File: config.mk
export PLATFORM = ihp-sg13g2
export DESIGN_NAME = weight_bram_sequencer
export DESIGN_NICKNAME = d
export VERILOG_FILES = /design/src/rtl/weight_bram_sequencer.sv
export SDC_FILE = /design/constraint.sdc
export NUM_CORES = 1
export LEC_CHECK = 0
export ABC_AREA = 1
export BUFFER_PORTS_ARGS = -buffer_cell sg13g2_buf_1
export CELL_PAD_IN_SITES_DETAIL_PLACEMENT = 0
export CELL_PAD_IN_SITES_GLOBAL_PLACEMENT = 2
export CORE_MARGIN = 17
export CORE_UTILIZATION = 37
export DETAILED_ROUTE_END_ITERATION = 10
export PLACE_DENSITY_LB_ADDON = 0.25
export SETUP_SLACK_MARGIN = 0.15
export SYNTH_ARGS = -nofsm -noshare
export SYNTH_HDL_FRONTEND = slang
export SYNTH_SLANG_ARGS = --single-unit
File: constraint.sdc
create_clock -name clk -period 1.78 [get_ports clk]
set_clock_uncertainty 0.2 [all_clocks]
set_input_delay 0 -clock clk [delete_from_list [all_inputs] [get_ports clk]]
set_output_delay 0 -clock clk [all_outputs]
set_load 0.03 [all_outputs]
File: src/rtl/weight_bram_sequencer.sv
// Sequences load and read sweeps over one per-neuron weight BRAM through its single negedge-clocked port.
// Latency: a read issued in cycle t returns W_DATA/W_INDEX in cycle t+1; a load handshake in cycle t writes in cycle t+1.
// Backpressure: ld_ready stalls the host stream; hold stalls read issue without dropping in-flight words.
module weight_bram_sequencer #(
    parameter int DEPTH = 28,
    parameter int AW    = 5,
    parameter int DW    = 16
) (
    input  logic          clk,
    input  logic          rst_n,
    input  logic          ld_start,
    input  logic          ld_valid,
    input  logic [DW-1:0] ld_data,
    output logic          ld_ready,
    input  logic          rd_start,
    input  logic          hold,
    output logic          w_valid,
    output logic [DW-1:0] w_data,
    output logic [AW-1:0] w_index,
    output logic          w_last,
    output logic          ld_done,
    output logic          busy,
    output logic [AW-1:0] bram_addr,
    output logic [DW-1:0] bram_di,
    output logic          bram_en,
    output logic          bram_we,
    input  logic [DW-1:0] bram_do
);

    localparam logic [AW-1:0] LAST_ADDR = AW'(DEPTH - 1);

    typedef enum logic [1:0] {
        IDLE = 2'd0,
        LOAD = 2'd1,
        READ = 2'd2
    } state_t;

    state_t        state;
    logic [AW-1:0] cnt;
    logic          rd_pend;
    logic          ld_pend;
    // Set once address DEPTH-1 has been issued; the following cycle closes the read sweep.
    logic          rd_tail;
    logic          ld_hs;

    // Counter wraps only at the last valid address, so addresses >= DEPTH never reach the port.
    function automatic logic [AW-1:0] cnt_inc(input logic [AW-1:0] c);
        return (c == LAST_ADDR) ? '0 : c + 1'b1;
    endfunction

    assign ld_ready = (state == LOAD);
    assign busy     = (state != IDLE);
    assign ld_hs    = ld_valid & ld_ready;

    // Sweep FSM: owns the BRAM port, the sweep counter and the one-deep pending flags.
    always_ff @(posedge clk or negedge rst_n) begin
        if (!rst_n) begin
            state     <= IDLE;
            cnt       <= '0;
            rd_pend   <= 1'b0;
            ld_pend   <= 1'b0;
            rd_tail   <= 1'b0;
            ld_done   <= 1'b0;
            bram_en   <= 1'b0;
            bram_we   <= 1'b0;
            bram_addr <= '0;
            bram_di   <= '0;
        end else begin
            bram_en <= 1'b0;
            bram_we <= 1'b0;
            ld_done <= 1'b0;
            case (state)
                IDLE: begin
                    ld_pend <= 1'b0;
                    rd_tail <= 1'b0;
                    if (ld_start) begin
                        // Load wins a tie; the read is remembered and runs right after.
                        state   <= LOAD;
                        cnt     <= '0;
                        rd_pend <= rd_start;
                    end else if (rd_start) begin
                        state   <= READ;
                        rd_pend <= 1'b0;
                        if (!hold) begin
                            // First read goes straight out so address 0 is on the port next cycle.
                            bram_en   <= 1'b1;
                            bram_addr <= '0;
                            cnt       <= cnt_inc('0);
                            rd_tail   <= (LAST_ADDR == '0);
                        end else begin
                            cnt <= '0;
                        end
                    end
                end
                LOAD: begin
                    if (rd_start) begin
                        rd_pend <= 1'b1;
                    end
                    if (ld_hs) begin
                        bram_en   <= 1'b1;
                        bram_we   <= 1'b1;
                        bram_addr <= cnt;
                        bram_di   <= ld_data;
                        cnt       <= cnt_inc(cnt);
                        if (cnt == LAST_ADDR) begin
                            ld_done <= 1'b1;
                            if (rd_pend || rd_start) begin
                                state   <= READ;
                                rd_pend <= 1'b0;
                                rd_tail <= 1'b0;
                            end else begin
                                state <= IDLE;
                            end
                        end
                    end
                end
                READ: begin
                    if (ld_start) begin
                        ld_pend <= 1'b1;
                    end
                    if (rd_tail) begin
                        // Port is left idle this cycle; the last word is being captured.
                        rd_tail <= 1'b0;
                        ld_pend <= 1'b0;
                        state   <= (ld_pend || ld_start) ? LOAD : IDLE;
                    end else if (!hold) begin
                        bram_en   <= 1'b1;
                        bram_addr <= cnt;
                        cnt       <= cnt_inc(cnt);
                        if (cnt == LAST_ADDR) begin
                            rd_tail <= 1'b1;
                        end
                    end
                end
                default: begin
                    state <= IDLE;
                end
            endcase
        end
    end

    // Capture: every read on the port in cycle t is delivered exactly once in cycle t+1, regardless of hold.
    always_ff @(posedge clk or negedge rst_n) begin
        if (!rst_n) begin
            w_valid <= 1'b0;
            w_data  <= '0;
            w_index <= '0;
            w_last  <= 1'b0;
        end else begin
            w_valid <= bram_en & ~bram_we;
            w_last  <= bram_en & ~bram_we & (bram_addr == LAST_ADDR);
            if (bram_en && !bram_we) begin
                w_data  <= bram_do;
                w_index <= bram_addr;
            end
        end
    end

endmodule

==> reports/metrics.cfg, run 1 <==
[grt]
grt-ovfl-total = 0
grtUsageTotal_pct = 6.16
grt_first_pass_wirelength_mm = 13.9
antenna_found_initial = 0
grt_pass1_vias = 2100
grt_max_degree = 17

[cts]
ctsRootBufferMaster = buf_4
ctsLongestPathBuffers = 2
clk-insertion-delay-late_ns = 0.33
cts_max_level = 4
cts-buffers-inserted = 17
cts_setup_buffers = 0
cts.sinks = 57
cts_tree = done
path_clk_slew_ns = 0.03

[drt]
ant_nets = 0
via_per_inst = 5.23
dr.pass1.iters = 4
wl_mm = 8.89
wl_per_cell_um = 24.5
drc = 0
drtIter0Drc = 48
vias = 1899

[floorplanning]
tapCellCount = 0
num_rows = 28
start_util_pct = 38.7
ios = 87
dieArea_sq_mm = 0.0207
die_h_um = 144
dieWidth_um = 144
core_area_sq_mm = 0.0116

[place]
gp_congestion = 0.541
dp_hpwl_mm = 6.65
placed_cells_incl_taps = 301
io_buffers = 86

[layout]
multi_input_area_sq_mm = 0.00144
utilization_pct = 52.9
layout_commonest_cell = buf_1
finalNonFillerCells = 363
area_growth_syn_to_layout_pct = 36.7
final_cell_mix = buf_1, dfrbpq_1, dlygate4sd3_1, nand2_1, mux2_1
drive_above_1_share_pct = 9.92
fillers = 651
seqCellArea_sq_mm = 0.00279
n_antenna_cell = 0
nets = 396

[critical_path]
critPathLaunchType = register
critPathMaxFanout = 7
crit_type = register to register
worstSetupEndpointType = register
crit_chain = nor2_1, nand2_1, inv_1, nand3_1, o21ai_1, dlygate4sd3_1
slowest_stage = dlygate4sd3_1
cp_data_required_time_ns = 1.79
critical_path.max_stage_delay_ns = 0.38
worstPathArrival_ns = 1.47

[sta]
worst_pin_slew_ns = 0.237
maxSlewViolCount = 0
drv_fanout = 1
grt_setup_unrepaired = false
setup_violations = 0
layout_min_cycle_time_ns = 1.46
tns_ns = 0
period_share_pct = 81.9
finalHoldViolCount = 0
fmax_mhz = 686
relSlewSlack_pct = 90.6
fin_hold_ws_ns = 0.0215

[worst_hold_path]
holdCritPathClass = input port to register

[logic_synthesis]
syn_inst = 206
synth_seq_cells = 57
syn_area_per_cell_sq_um = 21.7
synthFlopType = dfrbpq_1
yosysUniqueCellTypes = 26
yosysWarnings = 1
syn-num-nets = 244
syn-cell-area_sq_mm = 0.00448
seq_area_frac_synth_pct = 62.4

[job]
cap_violations = 0

[status]
status = finished, violations left
violations = fanout limit

[pwr]
p_leak_uw = 0.384
power_density_mw_per_mm2 = 871
p_total_uw = 5330
ir_worst_vdd_uv = 8320

synth_stat cells, types with 2 or more instances:
master,count,area (sq um)
dfrbpq_1,57,2790
nand2_2,2,21.8
inv_1,13,70.8
nand2_1,36,261
nand3_1,7,63.5
buf_2,3,27.2
nand2b_1,4,36.3
mux2_2,8,160
a21oi_1,11,99.8
mux2_1,26,472
nor2b_2,2,25.4
xor2_1,2,29.0
nor3_1,3,27.2
nor2_1,10,72.6
nor2b_1,3,27.2
o21ai_1,7,63.5
buf_16,2,90.7
nor2_2,2,21.8
routing by layer:
metal,wire [um],GRT usage [%],part of all wire (%)
Metal2,4460,14.3,50
Metal3,4360,10.6,49
Metal4,65,0.154,0.73
Metal5,0,0,0
where the power goes:
| group | internal, uW | switching (uW) |
|---|---|---|
| combinational | 656 | 952 |
| clock | 687 | 380 |
| sequential | 2460 | 195 |
layout make-up:
type	instances	share of cell area, %
inverters	15	1.63
multi-input cells	127	23.4
clock buffers	17	6.40
flip-flops and latches	57	45.6
repair buffers	140	22.3
clock inverters	7	0.622
worst paths after layout:
path	cells past startpoint	slack [ns]	start	to
max	6	0.32	state[0]$_DFFE_PN0P_	rd_tail$_DFFE_PN0P_
min	3	0.02	bram_do[15]	w_data[15]$_DFFE_PN0P_
max reg2reg	6	0.32	state[0]$_DFFE_PN0P_	rd_tail$_DFFE_PN0P_
min reg2reg	2	0.09	rd_pend$_DFFE_PN0P_	rd_pend$_DFFE_PN0P_
max in group asynchronous	4	0.78	rst_n	bram_di[2]$_DFFE_PN0P_
min in group asynchronous	2	0.14	rst_n	w_index[3]$_DFFE_PN0P_
critical path: cells and delay by family, from the launching register on:
family,cells,cell delay [ns]
AOI/OAI and AO/OA,1,0.05
DFF,1,0.28
buffers and inverters,2,0.45
and+or+nand+nor,3,0.35
cells by family after synthesis:
family | synth area share (%)
DFF | 62.4
and+or+nand+nor | 13.0
buffers and inverters | 5.71
muxes | 14.1
AOI/OAI and AO/OA | 3.89
xor gates and xnor gates | 0.972
sequential cells by signal (all words and copies together), names as in the netlist:
register / flops
w_valid: 1
bram_we: 1
bram_en: 1
ld_done: 1
rd_pend: 1
bram_di: 16
rd_tail: 1
w_last: 1
state: 2
cnt: 5
w_index: 5
ld_pend: 1
w_data: 16
bram_addr: 5
per-stage QoR:
stage | cell area, sq um | setup slack (ns)
3_5_place_dp | 5070 | 0.469
4_1_cts | 6120 | 0.269
3_3_place_gp | 5070 | 0.491
5_1_grt | 6120 | 0.201
6_report | 6120 | 0.321
2_1_floorplan | 4480 | 0.569
repair_timing:
action                                 4_1_cts  5_1_grt
endpoints found under the hold margin       61        0
hold buffers                                38        0
gates resized for setup                      0        1
setup endpoints to repair                    0        1
No activity file was read; power rests on OpenSTA's default activity.
==> run 2, diff against run 1 <==
--- a/config.mk
+++ b/config.mk
@@ -10,7 +10,7 @@
 export CELL_PAD_IN_SITES_DETAIL_PLACEMENT = 0
 export CELL_PAD_IN_SITES_GLOBAL_PLACEMENT = 2
 export CORE_MARGIN = 17
-export CORE_UTILIZATION = 37
+export CORE_UTILIZATION = 34
 export DETAILED_ROUTE_END_ITERATION = 10
 export PLACE_DENSITY_LB_ADDON = 0.25
 export SETUP_SLACK_MARGIN = 0.15
==> constraint.sdc (replaced) <==
create_clock -name clk -period 1.35 [get_ports clk]
set_clock_uncertainty 0.2 [all_clocks]
set_input_delay 0 -clock clk [delete_from_list [all_inputs] [get_ports clk]]
set_output_delay 0 -clock clk [all_outputs]
set_load 0.03 [all_outputs]
==> run 2 against run 1 <==
Effect of this change: the flow still finishes with violations (fanout limit); largest power group unchanged; worst hold slack worse by 0.0017 ns; wire length up 2.5%; clock-buffer cell count rose by 8; highest routed layer unchanged; critical endpoint is now bram_addr[4]$_DFFE_PN0P_.
==> reports/metrics.cfg, run 2 (synthesis gave the netlist of run 1 again) <==
[drt]
drtIter0Drc = 105
dr.pass1.iters = 4
via_per_inst = 5.05
vias = 1924
drc = 0
wl_per_cell_um = 23.9
ant_nets = 0
wl_mm = 9.12

[sta]
fin_ws_ns = 0.207
grt_setup_unrepaired = true
fmax_mhz = 875
worst_pin_slew_ns = 0.298
finalHoldViolCount = 0
relSlewSlack_pct = 88.1
tns_ns = 0
setup_violations = 0
fin_hold_ws_ns = 0.0198
drv_fanout = 1
maxSlewViolCount = 0
period_share_pct = 84.7
layout_min_cycle_time_ns = 1.14

[floorplanning]
dieArea_sq_mm = 0.0221
ios = 87
start_util_pct = 35.8
tapCellCount = 0
die_h_um = 149
core_area_sq_mm = 0.0125
num_rows = 29
dieWidth_um = 149

[grt]
grt_first_pass_wirelength_mm = 14.0
grt-ovfl-total = 0
grtUsageTotal_pct = 5.97
grt_pass1_vias = 2140
antenna_found_initial = 0
grt_max_degree = 17

[cts]
cts_tree = done
cts.sinks = 57
path_clk_slew_ns = 0.03
cts_max_level = 4
ctsLongestPathBuffers = 2
ctsRootBufferMaster = buf_4
clk-insertion-delay-late_ns = 0.33
cts-buffers-inserted = 17

[critical_path]
critical_path.max_stage_delay_ns = 0.26
crit_type = register to register
critPathMaxFanout = 7
worstPathArrival_ns = 1.15
cp_data_required_time_ns = 1.35
worstSetupEndpointType = register
cpLargestDelayFamily = simple AND/OR/NAND/NOR gates
crit_chain = nor2_2, inv_1, nand3b_1, nand2_2, buf_1, nand2_1, o21ai_1
path_buf_inv = 2
slowest_stage = dfrbpq_2
critPathLaunchType = register

[pwr]
clkPwrFrac_pct = 20.5
p_sw_uw = 2050
switching_share_pct = 28.3
power_frac_comb_pct = 31.2
power.internal_uw = 5210
seq_power_share_pct = 48.3
p_total_uw = 7260
p_leak_uw = 0.432
power_density_mw_per_mm2 = 1140
ir_worst_vdd_uv = 17300

[place]
preCtsSetupSlack_ns = 0.128
dp_hpwl_mm = 6.60
gp_congestion = 0.460
io_buffers = 86

[status]
violations = fanout limit
status = finished, violations left

[layout]
n_antenna_cell = 0
largestRegisters = bram_di: 16 flops, w_data: 16 flops
area_growth_syn_to_layout_pct = 42.0
layout_commonest_cell = buf_1
drive_above_1_share_pct = 12.6
utilization_pct = 50.8
fillers = 722
nets = 406
final_cell_mix = buf_1, dfrbpq_1, dlygate4sd3_1, nand2_1, mux2_1

[worst_hold_path]
holdCritPathClass = input port to register

[job]
cap_violations = 0

==> run 2: cell count changes in the layout (fill, tap and decap cells not counted), sizes merged <==
| cell | previous run | this run |
|---|---|---|
| buf | 119 | 136 |
| dlygate4sd3 | 38 | 39 |
==> run 2: power by group through the flow <==
| stage | Sequential, uW | Clock (uW) | Combinational [uW] |
|---|---|---|---|
| global placement | 3520 | 0 | 2190 |
| detailed placement | 3530 | 0 | 2180 |
| finish | 3510 | 1490 | 2270 |
| global route | 3570 | 1620 | 2470 |
| CTS | 3510 | 1520 | 2270 |
| floorplan | 4030 | 0 | 1060 |
==> run 2: per-stage QoR <==
| stage | std cells | cell area (sq um) |
|---|---|---|
| 4_1_cts | 376 | 6270 |
| 6_report | 381 | 6360 |
| 3_3_place_gp | 305 | 5160 |
| 5_1_grt | 381 | 6360 |
| 2_1_floorplan | 206 | 4480 |
| 3_5_place_dp | 305 | 5160 |
==> run 2: worst reg2reg max path, stage delays in order, from the launching register on <==
cell      delay, ns
dfrbpq_2       0.26
nor2_2         0.08
inv_1          0.05
nand3b_1       0.09
nand2_2        0.08
buf_1          0.14
nand2_1        0.07
o21ai_1        0.04
==> run 2: layout make-up <==
class | instances | area [sq um] | area share (%)
Timing Repair Buffer | 150 | 1530 | 24.0
Sequential cell | 57 | 2800 | 44.0
Clock buffer | 25 | 450 | 7.08
Multi-Input combinational cell | 127 | 1450 | 22.7
Inverter | 15 | 99.8 | 1.57
Clock inverter | 7 | 38.1 | 0.599
==> run 2: per-layer routing <==
| layer | vias to the layer above | GRT usage, % | wire [um] |
|---|---|---|---|
| Metal3 | 12 | 9.23 | 4040 |
| Metal2 | 843 | 15.3 | 4960 |
| Metal4 | 0 | 0 | 121 |
| Metal5 | - | 0 | 0 |
| Metal1 | 1069 | - | - |
==> run 2: worst paths after layout <==
| kind | endpoint | slack, ns | start | cells past startpoint |
|---|---|---|---|---|
| worst max-delay path | bram_addr[4]$_DFFE_PN0P_ | 0.21 | state[0]$_DFFE_PN0P_ | 7 |
| worst min-delay path | bram_di[6]$_DFFE_PN0P_ | 0.02 | ld_data[6] | 3 |
| worst max register to register | bram_addr[4]$_DFFE_PN0P_ | 0.21 | state[0]$_DFFE_PN0P_ | 7 |
| worst min register to register | ld_pend$_DFFE_PN0P_ | 0.09 | ld_pend$_DFFE_PN0P_ | 2 |
| max in group asynchronous | bram_di[0]$_DFFE_PN0P_ | 0.42 | rst_n | 4 |
| min in group asynchronous | w_data[1]$_DFFE_PN0P_ | 0.15 | rst_n | 2 |
==> run 2: repair_timing <==
item,in CTS,in global routing
endpoints found under the setup margin,18,28
hold endpoints to repair,58,2
resized for setup,1,7
hold buffers,37,2
pin swaps,1,4
setup buffers,2,3
==> run 3, diff against run 2 <==
==> constraint.sdc (replaced) <==
create_clock -name clk -period 1.2 [get_ports clk]
set_clock_uncertainty 0.2 [all_clocks]
set_input_delay 0 -clock clk [delete_from_list [all_inputs] [get_ports clk]]
set_output_delay 0 -clock clk [all_outputs]
set_load 0.03 [all_outputs]
==> run 3 against run 2 <==
Effect of this change: the run ends with hold timing, fanout limit unresolved; sequential power is 13% higher; die area stayed put; combinational power is 22% higher; largest cell class unchanged.
==> reports/metrics.cfg, run 3 (synthesis gave the netlist of run 1 again) <==
[status]
status = finished, violations left
violations = hold timing, fanout limit

[grt]
grt_pass1_vias = 2182
antenna_found_initial = 0
grt-ovfl-total = 0
grt_first_pass_wirelength_mm = 14.4
grtUsageTotal_pct = 5.99
grt_max_degree = 17

[sta]
worst_pin_slew_ns = 0.227
layout_min_cycle_time_ns = 1.12
drv_fanout = 1
fin_hold_ws_ns = -0.322
finalHoldViolCount = 8
period_share_pct = 93.5
grt_setup_unrepaired = true
setup_violations = 0
fmax_mhz = 891
relSlewSlack_pct = 91.0
maxSlewViolCount = 0

[cts]
cts_tree = done
path_clk_slew_ns = 0.03
cts_max_level = 4
cts.sinks = 57
cts-buffers-inserted = 17
ctsRootBufferMaster = buf_4
clk-insertion-delay-late_ns = 0.33
ctsLongestPathBuffers = 2

[floorplanning]
tapCellCount = 0
num_rows = 29
ios = 87
dieWidth_um = 149
die_h_um = 149
start_util_pct = 35.8
dieArea_sq_mm = 0.0221
core_area_sq_mm = 0.0125

[place]
placed_cells_incl_taps = 313
dp_hpwl_mm = 6.73
gp_congestion = 0.436
io_buffers = 86

[drt]
wl_mm = 9.06
ant_nets = 0
drc = 0
metal2_length_mm = 5.11
dr.pass1.iters = 4
dr_wl_metal4_um = 47
wl_metal3_mm = 3.90
drtIter0Drc = 82
vias = 1965
wl_per_cell_um = 22.9
via_per_inst = 4.97

[critical_path]
critPathMaxFanout = 7
timing.rr.start = state[0]$_DFFE_PN0P_
crit_chain = nor2_2, nand3_1, nand2_2, nor2b_2, inv_4, nand2_2, nand2b_1
critPathLaunchType = register
slowest_stage = dfrbpq_2
endpoint = cnt[0]$_DFFE_PN0P_
worstSetupEndpointType = register
r2r_cells = 7
worstPathArrival_ns = 1.13
reg2reg_to = cnt[0]$_DFFE_PN0P_
crit_start = state[0]$_DFFE_PN0P_
critical_path.max_stage_delay_ns = 0.26
crit_type = register to register
cp_common_cell = nand2_2
cp_data_required_time_ns = 1.21
r2r_slack_ns = 0.08

[job]
cap_violations = 0

[pwr]
p_leak_uw = 0.426
power_density_mw_per_mm2 = 1280
ir_worst_vdd_uv = 13500

[layout]
layout_commonest_cell = buf_1
final_cell_mix = buf_1, dfrbpq_1, dlygate4sd3_1, nand2_1, mux2_1
finalNonFillerCells = 395
drive_above_1_share_pct = 18.0
utilization_pct = 52.4
n_antenna_cell = 0
fillers = 696
nets = 420
largestRegisters = bram_di: 16 flops, w_data: 16 flops
area_growth_syn_to_layout_pct = 46.4

[worst_hold_path]
hp-start = ld_start
holdCritPathClass = input port to register

-- run 3: cell count changes in the layout (fill, tap and decap cells not counted), moves of 2 or more --
cell           previous run  this run
buf_1                   110       120
dlygate4sd3_1            39        37
nand2_1                  35        28
buf_8                    20        23
buf_2                     3         7
a21oi_1                  11         9
nor2_1                    9         7
inv_1                    20        17
inv_4                     1         3
a21oi_2                   0         2
nand2_2                   3        10
nor2_2                    3         5
-- run 3: worst min-delay path by stage --
stage / to / slack (ns) / cells after the start
floorplan: bram_addr[0]$_DFFE_PN0P_ / -0.10 / 0
global placement: w_data[5]$_DFFE_PN0P_ / -0.01 / 2
detailed placement: w_data[5]$_DFFE_PN0P_ / -0.01 / 2
CTS: ld_pend$_DFFE_PN0P_ / -0.33 / 3
global route: ld_pend$_DFFE_PN0P_ / -0.33 / 3
finish: ld_pend$_DFFE_PN0P_ / -0.32 / 3
-- run 3: routing by layer --
layer	global-route usage [%]	vias up	share of wire, %
Metal2	15.0	858	56
Metal4	0.0208	0	0.52
Metal1	-	1100	-
Metal3	9.49	7	43
Metal5	0	-	0
-- run 3: layout make-up --
class | instances | area [sq um] | share of cell area, %
sequential | 57 | 2800 | 42.7
timing repair buffer | 164 | 1660 | 25.3
multi-input combinational | 127 | 1500 | 22.9
clock buffer | 25 | 450 | 6.86
inverter | 15 | 112 | 1.72
clock inverter | 7 | 38.1 | 0.581
-- run 3: worst max-delay path, delay by kind of cell, from the launching register on --
kind / cells / cell delay [ns]
AND/OR/NAND/NOR: 6 / 0.48
flip-flops: 1 / 0.26
buffers and inverters: 1 / 0.07
-- run 3: per-stage QoR --
step	total power [uW]	setup slack (ns)	hold slack [ns]	cell area, sq um	TNS (ns)
finish	8400	0.0781	-0.322	6560	0
global route	8860	-0.00925	-0.335	6560	-0.0112
CTS	8330	0.0579	-0.329	6430	0
detailed placement	6380	0.0203	-0.00966	5190	0
global placement	6380	-0.00250	-0.0115	5190	-0.00484
floorplan	5820	0.0451	-0.103	4540	0
-- run 3: power breakdown --
| part | total (uW) | internal, uW | switching [uW] |
|---|---|---|---|
| combinational | 2780 | 1260 | 1520 |
| sequential | 3950 | 3660 | 284 |
| clock | 1670 | 1090 | 577 |
| total | 8400 | 6010 | 2390 |
-- run 3: what timing repair did --
item	CTS	global route
cloned	0	0
pin swaps	8	16
setup buffers	10	3
gates resized for setup	18	18
setup endpoints to repair	33	49
hold buffers	36	1
hold endpoints to repair	83	7
